==> src/rtl/traffic_phase_sched.sv <==
// Phase scheduler for the four-approach intersection: arbitrates NS/SN/EW/WE requests
// into green/yellow phases and selects servo speed from per-approach congestion.
//
// state   | meaning
// ALL_RED | post-reset clearance, all barriers closed
// G0 / Y0 | NS+SN green / yellow
// G1 / Y1 | EW green / yellow
// G2 / Y2 | WE green / yellow
module traffic_phase_sched #(
    parameter int T_GREEN_MIN = 50,
    parameter int T_GREEN_MAX = 200,
    parameter int T_YELLOW    = 30,
    parameter int T_CONGEST   = 100,
    parameter int TW          = 8
) (
    input  logic       clk_10Hz,
    input  logic       rst_n,
    input  logic [3:0] req,
    output logic [5:0] tfst,
    output logic [1:0] vel
);

    // State encodings are the light word itself, so tfst needs no decode.
    typedef enum logic [5:0] {
        ALL_RED = 6'b000000,
        G0      = 6'b100000,
        Y0      = 6'b010000,
        G1      = 6'b001000,
        Y1      = 6'b000100,
        G2      = 6'b000010,
        Y2      = 6'b000001
    } state_t;

    localparam logic [TW:0]   L_GMIN = (TW+1)'(T_GREEN_MIN);
    localparam logic [TW:0]   L_GMAX = (TW+1)'(T_GREEN_MAX);
    localparam logic [TW:0]   L_YEL  = (TW+1)'(T_YELLOW);
    localparam logic [TW-1:0] L_CONG = TW'(T_CONGEST);

    state_t        r_state;
    state_t        w_next_state;
    logic [TW-1:0] r_timer;
    logic [TW:0]   w_timer_p1;
    logic          w_yel_done;
    logic          w_gmin_ok;
    logic          w_gmax_ok;
    logic [3:0]    w_preq;
    logic [TW-1:0] r_wait     [4];
    logic [TW-1:0] w_wait_nxt [4];
    logic [3:0]    w_green;
    logic [3:0]    w_cong_nxt;
    logic [1:0]    r_vel;
    logic [1:0]    w_vel_nxt;

    function automatic state_t green_of(input logic [1:0] p);
        case (p)
            2'd0:    return G0;
            2'd1:    return G1;
            default: return G2;
        endcase
    endfunction

    // Round-robin pick starting after phase k; with nobody waiting, advance to k+1.
    function automatic state_t next_green(input logic [1:0] k, input logic [3:0] pr);
        logic [1:0] p1;
        logic [1:0] p2;
        p1 = (k == 2'd2) ? 2'd0 : k + 2'd1;
        p2 = (p1 == 2'd2) ? 2'd0 : p1 + 2'd1;
        if (pr[p1])      return green_of(p1);
        else if (pr[p2]) return green_of(p2);
        else if (pr[k])  return green_of(k);
        else             return green_of(p1);
    endfunction

    // Timer compares use timer+1 so thresholds of zero do not wrap.
    assign w_timer_p1 = {1'b0, r_timer} + (TW+1)'(1);
    assign w_yel_done = (w_timer_p1 == L_YEL);
    assign w_gmin_ok  = (w_timer_p1 >= L_GMIN);
    assign w_gmax_ok  = (w_timer_p1 >= L_GMAX);
    assign w_preq     = {1'b0, req[0], req[1], req[3] | req[2]};

    always_comb begin
        w_next_state = r_state;
        case (r_state)
            ALL_RED: if (w_yel_done) w_next_state = next_green(2'd2, w_preq);
            G0: if (w_gmin_ok && (w_preq[1] | w_preq[2]) && (!w_preq[0] || w_gmax_ok))
                    w_next_state = Y0;
            G1: if (w_gmin_ok && (w_preq[0] | w_preq[2]) && (!w_preq[1] || w_gmax_ok))
                    w_next_state = Y1;
            G2: if (w_gmin_ok && (w_preq[0] | w_preq[1]) && (!w_preq[2] || w_gmax_ok))
                    w_next_state = Y2;
            Y0: if (w_yel_done) w_next_state = next_green(2'd0, w_preq);
            Y1: if (w_yel_done) w_next_state = next_green(2'd1, w_preq);
            Y2: if (w_yel_done) w_next_state = next_green(2'd2, w_preq);
            default: w_next_state = ALL_RED;
        endcase
    end

    assign w_green = {r_state == G0, r_state == G0, r_state == G1, r_state == G2};

    always_comb begin
        for (int i = 0; i < 4; i++) begin
            w_wait_nxt[i] = r_wait[i];
            if (!req[i])
                w_wait_nxt[i] = '0;
            else if (!w_green[i] && (r_wait[i] < L_CONG))
                w_wait_nxt[i] = r_wait[i] + TW'(1);
            w_cong_nxt[i] = (w_wait_nxt[i] == L_CONG);
        end
    end

    always_comb begin
        w_vel_nxt = 2'b00;
        case (w_next_state)
            G0:      w_vel_nxt = {w_cong_nxt[3], w_cong_nxt[2]};
            G1:      w_vel_nxt = {1'b0, w_cong_nxt[1]};
            G2:      w_vel_nxt = {1'b0, w_cong_nxt[0]};
            default: w_vel_nxt = 2'b00;
        endcase
    end

    always_ff @(posedge clk_10Hz or negedge rst_n) begin
        if (!rst_n) begin
            r_state <= ALL_RED;
            r_timer <= '0;
            r_vel   <= 2'b00;
            for (int i = 0; i < 4; i++) r_wait[i] <= '0;
        end else begin
            r_state <= w_next_state;
            r_vel   <= w_vel_nxt;
            if (w_next_state != r_state)
                r_timer <= '0;
            else if (r_timer != '1)
                r_timer <= r_timer + TW'(1);
            for (int i = 0; i < 4; i++) r_wait[i] <= w_wait_nxt[i];
        end
    end

    assign tfst = r_state;
    assign vel  = r_vel;

endmodule
==> config.mk <==
export PLATFORM = asap7
export DESIGN_NAME = traffic_phase_sched
export DESIGN_NICKNAME = d
export VERILOG_FILES = /design/src/rtl/traffic_phase_sched.sv
export SDC_FILE = /design/constraint.sdc
export NUM_CORES = 1
export LEC_CHECK = 0
export ABC_AREA = 1
export CORE_MARGIN = 0.5
export CORE_UTILIZATION = 50
export CORNER = TC
export CTS_CLUSTER_DIAMETER = 15
export DETAILED_ROUTE_END_ITERATION = 6
export DONT_BUFFER_PORTS = 1
export PLACE_DENSITY = 0.68
export RECOVER_POWER = 100
export SKIP_CTS_REPAIR_TIMING = 1
export SLEW_MARGIN = 10
export SYNTH_ARGS = -nofsm -noshare
export SYNTH_HDL_FRONTEND = slang
export SYNTH_SLANG_ARGS = --single-unit
==> constraint.sdc <==
# times in ps, capacitances in fF
create_clock -name clk_10Hz -period 620 [get_ports clk_10Hz]
set_input_delay 62 -clock clk_10Hz [delete_from_list [all_inputs] [get_ports clk_10Hz]]
set_output_delay 62 -clock clk_10Hz [all_outputs]
set_load 0.5 [all_outputs]
==> impl_summary.md, run 1 <==
Run status
The run finished with clean final reports.

Yosys
After synthesis, the most frequently instantiated cells are INVx1_ASAP7_75t_R (72), NOR2x1_ASAP7_75t_R (55), DFFASRHQNx1_ASAP7_75t_R (48). The mean instance size in the synthesized netlist is 0.128 um^2. Ranked by total cell area, the synthesized netlist is headed by DFFASRHQNx1_ASAP7_75t_R (35%), NOR2x1_ASAP7_75t_R (9.2%), AOI21x1_ASAP7_75t_R (7.6%), NAND2x1_ASAP7_75t_R (7.4%), NAND3x1_ASAP7_75t_R (6.1%). The portion of synthesized cell area occupied by the leading cell type is 0.348. The most used flip-flop cell after synthesis is DFFASRHQNx1_ASAP7_75t_R. The most used standard cell by instance count after synthesis is INVx1_ASAP7_75t_R. The count of cell types in the netlist is 31. For this run, the number of Yosys warnings is 1. Counting flops and latches in the post-synthesis netlist gives 48. The cell count after synthesis is 410. After synthesis the cells add up to 52.3 um^2. The synthesized design spends more area on one cell type than any other, namely DFFASRHQNx1_ASAP7_75t_R. After synthesis, the share of flip-flops with an asynchronous set or reset is 1.00. The post-synthesis sequential area ratio is 0.348.

Place
In this run the cell area measured after placement is 55.7 um^2. The worst slack after detailed placement is 201 ps. The final HPWL from detailed placement is 656 um. The count of buffers added on input and output ports is 0. The final weighted congestion in routability-driven placement is 0.525.

Critical path
The number of buffer and inverter instances along the worst setup path is 2. The element type at the critical path end is a flop. The critical path goes through NOR2x2 > NAND2x1 > NOR2x2 > INVx1 > OAI21x1 > NAND3x1 > AOI21x1 > INVx1 > OAI21x1 > NOR2x1 > NAND2x1 > NAND2x1 > NAND2x1 > NOR2x1. The top fanout value on the critical path is 12.

For this design, the slowest cell found on the critical path is DFFASRHQNx1_ASAP7_75t_R. The arrival time of data at the critical path endpoint is 498 ps. The worst setup path is launched from a flop. The maximum single-stage delay on the critical path is 92 ps. The cell family contributing the most delay on the critical path is simple AND/OR/NAND/NOR gates.

In this run the number of cells on the critical path is 14. The worst register-to-register path has a depth of 14. The setup slack of the most critical reg-to-reg path is 165 ps. The worst register-to-register path begins at r_timer[2]$_DFFE_PN0P_. Tracing the worst setup path back leads to its startpoint at r_timer[2]$_DFFE_PN0P_.

In this design, the critical path's most frequently occurring cell is NAND2x1_ASAP7_75t_R. The setup path with the least slack is of type reg -> reg. STA puts the critical path data required time at 663 ps.

Timing
The maximum clock rate is 2200 MHz. The minimum clock period is 455 ps. The setup-violating endpoint count in the final report is 0. The fraction of the cycle the final worst path needs is 0.734.

Once routing completed, OpenROAD measured the worst setup slack at 165 ps. The measured slew at the worst slew-check pin is 216 ps. Setup total negative slack on the finished layout was measured at 0 ps. Setup repair after global routing left no endpoint under its margin.

The clock arrives with 6.45 ps of skew. The remaining max-slew budget at the tightest pin is 0.326. The number of failing hold endpoints at the final stage came to 0. The final max-slew violation count is 0.

Floorplanning
The initial utilization of the core area, before any placement, comes to 0.516. The total area inside the core boundary comes to 101 um^2. The number of ports placed on the die boundary is 14.

The height of the die is 11.2 um. The number of rows in the core area is 37. Measured along the x axis, the die boundary spans 11.2 um. The full die area is 126 um^2.

Layout
With fillers left out, the area of the finished cells amounts to 56.4 um^2. The filler cells instantiated in the layout total 590. The number of antenna diodes is 0.

In the final layout, the share of cells above drive strength 1 is 0.119. At the end of the flow, the number of nets in the layout was 467. Compared with the post-synthesis result, the final layout area differs by 7.95%.

The fraction of the core area covered by cells at the end of the flow is 0.556.

Clock network
The longest clock path from root to sink contains 2 buffers. The tree built by TritonCTS fans out to 48 sinks. The H-tree was split into 2 levels.

The clock tree from TritonCTS is done. The latest clock arrival within the worst-skew pair is 58 ps. The clock-pin slew reported for the worst setup and hold paths after clock tree synthesis is 43 ps. The cell chosen for the clock root is BUFx2_ASAP7_75t_R. Buffers inserted during clock tree synthesis total 5.

GRT
The via count of the first global-routing pass is 3,132. Entering global routing, the biggest net connects 49 pins. Summed over all layers, the global routing overflow is 0. The first global-routing pass estimated 1410 um of wire. The overall fraction of global-route tracks in use is 0.0872.

Power
For this design the ratio of total power to cell area is 4010 nW/um^2. The leakage power total is 39.4 nW. The total power of the final layout is 226 uW. IR analysis of the VDD net gives a maximum drop of 1540 uV.

Detailed routing
The first routing iteration left 74 violations. The routed design has 839 um of wire. The count of nets left with antenna violations once routing finished came out at 0. After detailed routing, the number of remaining DRC violations is 0. The per-cell routed wire length is 1.57 um. Across all layers, the routed design uses 3,329 vias. The number of detailed-route iterations in the first pass is 3.

In the routed layout, each cell is associated on average with a via count of 6.21.

Hold path
The worst hold path passes through 2 cells. The hold path startpoint is req[3]. The worst hold path class is in -> reg.

Flow run
The tool flagged a number of max-cap violations equal to 0.
[cells in the final DEF, fill, tap and decap left out, types with 3 or more instances in the layout]
cell type                count
INVx1_ASAP7_75t_R           74
NOR2x1_ASAP7_75t_R          56
AOI22x1_ASAP7_75t_R          3
AOI21x1_ASAP7_75t_R         34
OR2x2_ASAP7_75t_R            4
AO21x1_ASAP7_75t_R          21
NOR3x1_ASAP7_75t_R          13
BUFx2_ASAP7_75t_R           10
XOR2x2_ASAP7_75t_R           6
AND2x2_ASAP7_75t_R          16
OR3x1_ASAP7_75t_R            7
OAI21x1_ASAP7_75t_R         21
NAND3x1_ASAP7_75t_R         21
OA21x2_ASAP7_75t_R           5
NAND2x1_ASAP7_75t_R         47
TIEHIx1_ASAP7_75t_R         48
INVx2_ASAP7_75t_R            4
AND3x1_ASAP7_75t_R           8
DFFASRHQNx1_ASAP7_75t_R     48
NOR2x2_ASAP7_75t_R           3
[where the power goes]
| part | internal, mW | switching [mW] |
|---|---|---|
| Combinational | 0.0349 | 0.0619 |
| Clock | 0.0197 | 0.0294 |
| Sequential | 0.0671 | 0.0132 |
| Total | 0.122 | 0.105 |
[registers in the layout, summed over array words and instances, names as in the netlist]
name / cells
r_timer: 8
r_wait: 32
tfst: 6
vel: 2
[path summary, 6_finish.rpt]
kind / end
setup / recovery: vel[0]$_DFF_PN0_
hold / removal: r_wait[0]$_DFF_PN0_
setup reg to reg: vel[0]$_DFF_PN0_
hold reg to reg: r_wait[14]$_DFF_PN0_
max in group asynchronous: r_wait[28]$_DFF_PN0_
min in group asynchronous: r_wait[4]$_DFF_PN0_
[layer usage]
metal | up-vias | routed length (um) | GRT usage
M5 | 0 | 14 | 0.0194
M6 | 0 | 0 | 0
M7 | - | 0 | 0
M1 | 1347 | - | -
M2 | 1851 | 346 | 0.211
M4 | 17 | 57 | 0.0175
M3 | 114 | 420 | 0.178
[cell families after synthesis]
family	Yosys count	share of synthesized area
buf+inv	87	0.0842
simple gates	183	0.370
xor+xnor	6	0.0184
compound gates	85	0.178
other cells	1	0.000837
flops	48	0.348
[per-stage QoR]
step / std cells / hold slack, ps
after floorplan: 457 / 40.8
after global placement: 523 / 41.6
after detailed placement: 523 / 41.5
after CTS: 531 / -29.4
after global routing: 536 / 1.19
final: 536 / 6.02
[worst register-to-register path, stage delays in order, from the launching register on]
cell,delay (ps)
DFFASRHQNx1_ASAP7_75t_R,92
NOR2x2_ASAP7_75t_R,28
NAND2x1_ASAP7_75t_R,37
NOR2x2_ASAP7_75t_R,25
INVx1_ASAP7_75t_R,21
OAI21x1_ASAP7_75t_R,15
NAND3x1_ASAP7_75t_R,53
AOI21x1_ASAP7_75t_R,33
INVx1_ASAP7_75t_R,24
OAI21x1_ASAP7_75t_R,25
NOR2x1_ASAP7_75t_R,33
NAND2x1_ASAP7_75t_R,16
NAND2x1_ASAP7_75t_R,16
NAND2x1_ASAP7_75t_R,11
NOR2x1_ASAP7_75t_R,12
[layout make-up]
cell class                      count  area [um^2]  share of cell area
Tie cell                           48         2.10              0.0372
Sequential cell                    48         18.2               0.322
Clock inverter                      1       0.0729             0.00129
Tap cell                           74         2.16              0.0382
Timing Repair Buffer                5        0.365             0.00646
Multi-Input combinational cell    274         29.3               0.519
Inverter                           79         3.56              0.0630
Clock buffer                        7        0.714              0.0127
(Power assumes the default switching activity.)
==> run 2, diff against run 1 <==
PLACE_DENSITY = 0.7   (was 0.68)
clock period = 370 ps   (was 620 ps; I/O delays follow)
==> impl_summary.md, run 2 (same netlist as run 1, synthesis figures left out) <==
Run status
The run finished with clean final reports.

Clock network
The clock passes through at most 2 buffers. CTS placed an instance of BUFx2_ASAP7_75t_R at the clock tree root. The clock sink count is 48. In this run the number of H-tree levels came out at 2. The clock-pin slew reported for the worst setup and hold paths after clock tree synthesis is 41 ps. At the later pin of the worst-skew pair, clock insertion delay measures 57 ps.

TritonCTS built the clock tree. The number of buffers created by CTS is 5.

Power
The share of total power dissipated in the clock network is 0.186. The net switching component of the power is 187 uW. The leakage power total is 47.1 nW. IR analysis of the VDD net gives a maximum drop of 3730 uV.

The internal power of the cells is 236 uW. Of the total power, the share spent switching nets is 0.443. Overall power consumption after layout is estimated at 423 uW. The sequential fraction of design power is 0.298. For this design the ratio of total power to cell area is 6970 nW/um^2.

Of the total power, combinational logic draws 0.517.

Floorplanning
The die is 11.2 um wide. The number of rows in the core area is 37. 14 I/O pins were placed. The effective utilization at floorplan is 0.516. After floorplanning, the core was sized to cover 101 um^2. From bottom edge to top edge, the die measures 11.2 um. The full die area is 126 um^2.

Detailed routing
The detail route stage leaves a number of antenna-violating nets equal to 0. The number of remaining DRC errors is 0. The violation count after the first detailed-route iteration is 57. The via density per instance is 6.09. The number of detailed-route iterations in the first pass is 3. After detailed routing, the average wire length per cell comes to 1.51 um.

The detailed-route via count is 3,501. The routed design has 868 um of wire.

Critical path
The setup slack of the most critical reg-to-reg path is 1 ps. The termination of the worst setup path is r_timer[6]$_DFFE_PN0P_. The startpoint of the worst register-to-register path is r_timer[1]$_DFFE_PN0P_. STA puts the critical path data required time at 422 ps. The element type at the critical path end is a flop. The class of the most critical setup path is reg -> reg. The kind of launch point of the worst setup path is a flop.

The endpoint of the worst register-to-register path is r_timer[6]$_DFFE_PN0P_. Of all nets on the critical path, the largest fanout is 7. The number of cells on the worst reg-to-reg path is 14. In this run the worst setup path begins at r_timer[1]$_DFFE_PN0P_. STA puts the critical path data arrival time at 421 ps.

Timing
The remaining max-slew budget at the tightest pin is 0.333. Setup repair after global routing could not meet its margin everywhere. Counting I/O delays and the setup requirement, the final critical path takes 369 ps. The final worst clock skew is 5.31 ps.

Setup total negative slack on the finished layout was measured at 0 ps. The setup-violating endpoint count in the final report is 0. The worst hold-check slack is 5.56 ps. The number of failing hold endpoints at the final stage is 0. The maximum clock rate is 2710 MHz.

The fraction of the cycle the final worst path needs is 0.997. The final max-slew violation count is 0. For the pin with the worst max-slew slack, the measured transition is 213 ps.

Hold path
The worst hold path class is in -> reg. Counting instances, the worst hold path has a depth of 4.

Place
The HPWL after detailed placement is 680 um. In this run the tool buffered the top-level ports with 0 buffer cells. The final weighted congestion in routability-driven placement is 0.544. The total instance count after detailed placement is 543.

Layout
The share of post-route cells with drive strength above 1 is 0.210. The fraction of the core area covered by cells at the end of the flow is 0.599. Once layout is complete, the cells apart from fillers number 575.

The area growth from synthesis to layout is 16.2%. The register with the most flip-flops in the layout has 32 of them. The number of antenna diodes is 0. In the layout the commonest cells are INVx1_ASAP7_75t_R (71), NOR2x1_ASAP7_75t_R (55), DFFASRHQNx1_ASAP7_75t_R (48), TIEHIx1_ASAP7_75t_R (48), NAND2x1_ASAP7_75t_R (44). The number of fillers in the final layout is 540. Leaving out fill and tap cells, the most frequent cell in the layout is INVx1_ASAP7_75t_R. Counting flops per register, the top entry is r_wait. At the end of the flow, the number of nets in the layout was 507.

Flow run
Across the run, the number of max-cap violations was 0.

GRT
In the global route stage, overall resource usage came out at 0.0898. The first global-routing pass estimated 1460 um of wire. Entering global routing, the biggest net connects 49 pins. For this run the aggregate overflow at the end of global routing stands at 0. The via count of the first global-routing pass is 3,244.
run 2: changes by cell type in the layout (fill, tap and decap cells not counted), moves of 2 or more:
cell,delta
INVx2_ASAP7_75t_R,+2
BUFx3_ASAP7_75t_R,+25
BUFx2_ASAP7_75t_R,+11
NAND2x1_ASAP7_75t_R,-3
NAND3x1_ASAP7_75t_R,-4
NAND3x2_ASAP7_75t_R,+4
INVx1_ASAP7_75t_R,-3
BUFx6f_ASAP7_75t_R,+4
NAND2x2_ASAP7_75t_R,+3
run 2: per-layer routing:
metal  vias to the layer above  global-route usage  wire (um)
M4                          15              0.0197         57
M6                           0                   0          0
M2                        1937               0.212        340
M1                        1423                   -          -
M3                         126               0.186        454
M7                           -                   0          0
M5                           0              0.0197         16
run 2: final cells by class:
class	count	area (um^2)	share of cell area
Clock buffer	7	0.714	0.0118
Inverter	79	3.63	0.0597
Multi-Input combinational cell	274	30.0	0.494
Sequential cell	48	18.2	0.299
Tap cell	74	2.16	0.0355
Tie cell	48	2.10	0.0345
Timing Repair Buffer	45	3.94	0.0648
run 2: critical path, cell delays in order (launching register included):
cell and delay [ps]:
DFFASRHQNx1_ASAP7_75t_R 68, BUFx3_ASAP7_75t_R 25, NOR2x2_ASAP7_75t_R 16, NAND2x2_ASAP7_75t_R 17, BUFx6f_ASAP7_75t_R 22, XOR2x2_ASAP7_75t_R 41, NAND3x2_ASAP7_75t_R 15, AOI21x1_ASAP7_75t_R 16
OAI21x1_ASAP7_75t_R 19, BUFx6f_ASAP7_75t_R 23, AOI22x1_ASAP7_75t_R 15, NOR2x1_ASAP7_75t_R 21, NAND3x2_ASAP7_75t_R 23, BUFx6f_ASAP7_75t_R 25, NOR3x1_ASAP7_75t_R 13
run 2: worst min path at each step:
stage	from	endpoint	slack, ps
after global placement	rst_n	r_wait[3]$_DFF_PN0_	17
after global routing	req[1]	r_wait[19]$_DFF_PN0_	3
after floorplan	rst_n	r_timer[0]$_DFFE_PN0P_	16
after CTS	rst_n	r_wait[1]$_DFF_PN0_	-54
after detailed placement	rst_n	r_wait[4]$_DFF_PN0_	17
final	req[1]	r_wait[19]$_DFF_PN0_	6
run 2: metrics by stage:
stage / area (um^2) / setup WS [ps]
4_1_cts: 58.1 / -8.92
3_3_place_gp: 57.4 / 4.36
3_5_place_dp: 57.4 / -1.15
5_1_grt: 60.8 / -12.4
2_1_floorplan: 54.3 / 3.50
6_report: 60.8 / 1.22
run 2: power by group through the flow:
stage	clock [mW]	sequential, mW	combinational (mW)
final	0.0786	0.126	0.219
after global routing	0.0845	0.127	0.229
after floorplan	0	0.129	0.169
after global placement	0	0.131	0.186
after detailed placement	0	0.131	0.187
after CTS	0.0805	0.127	0.188
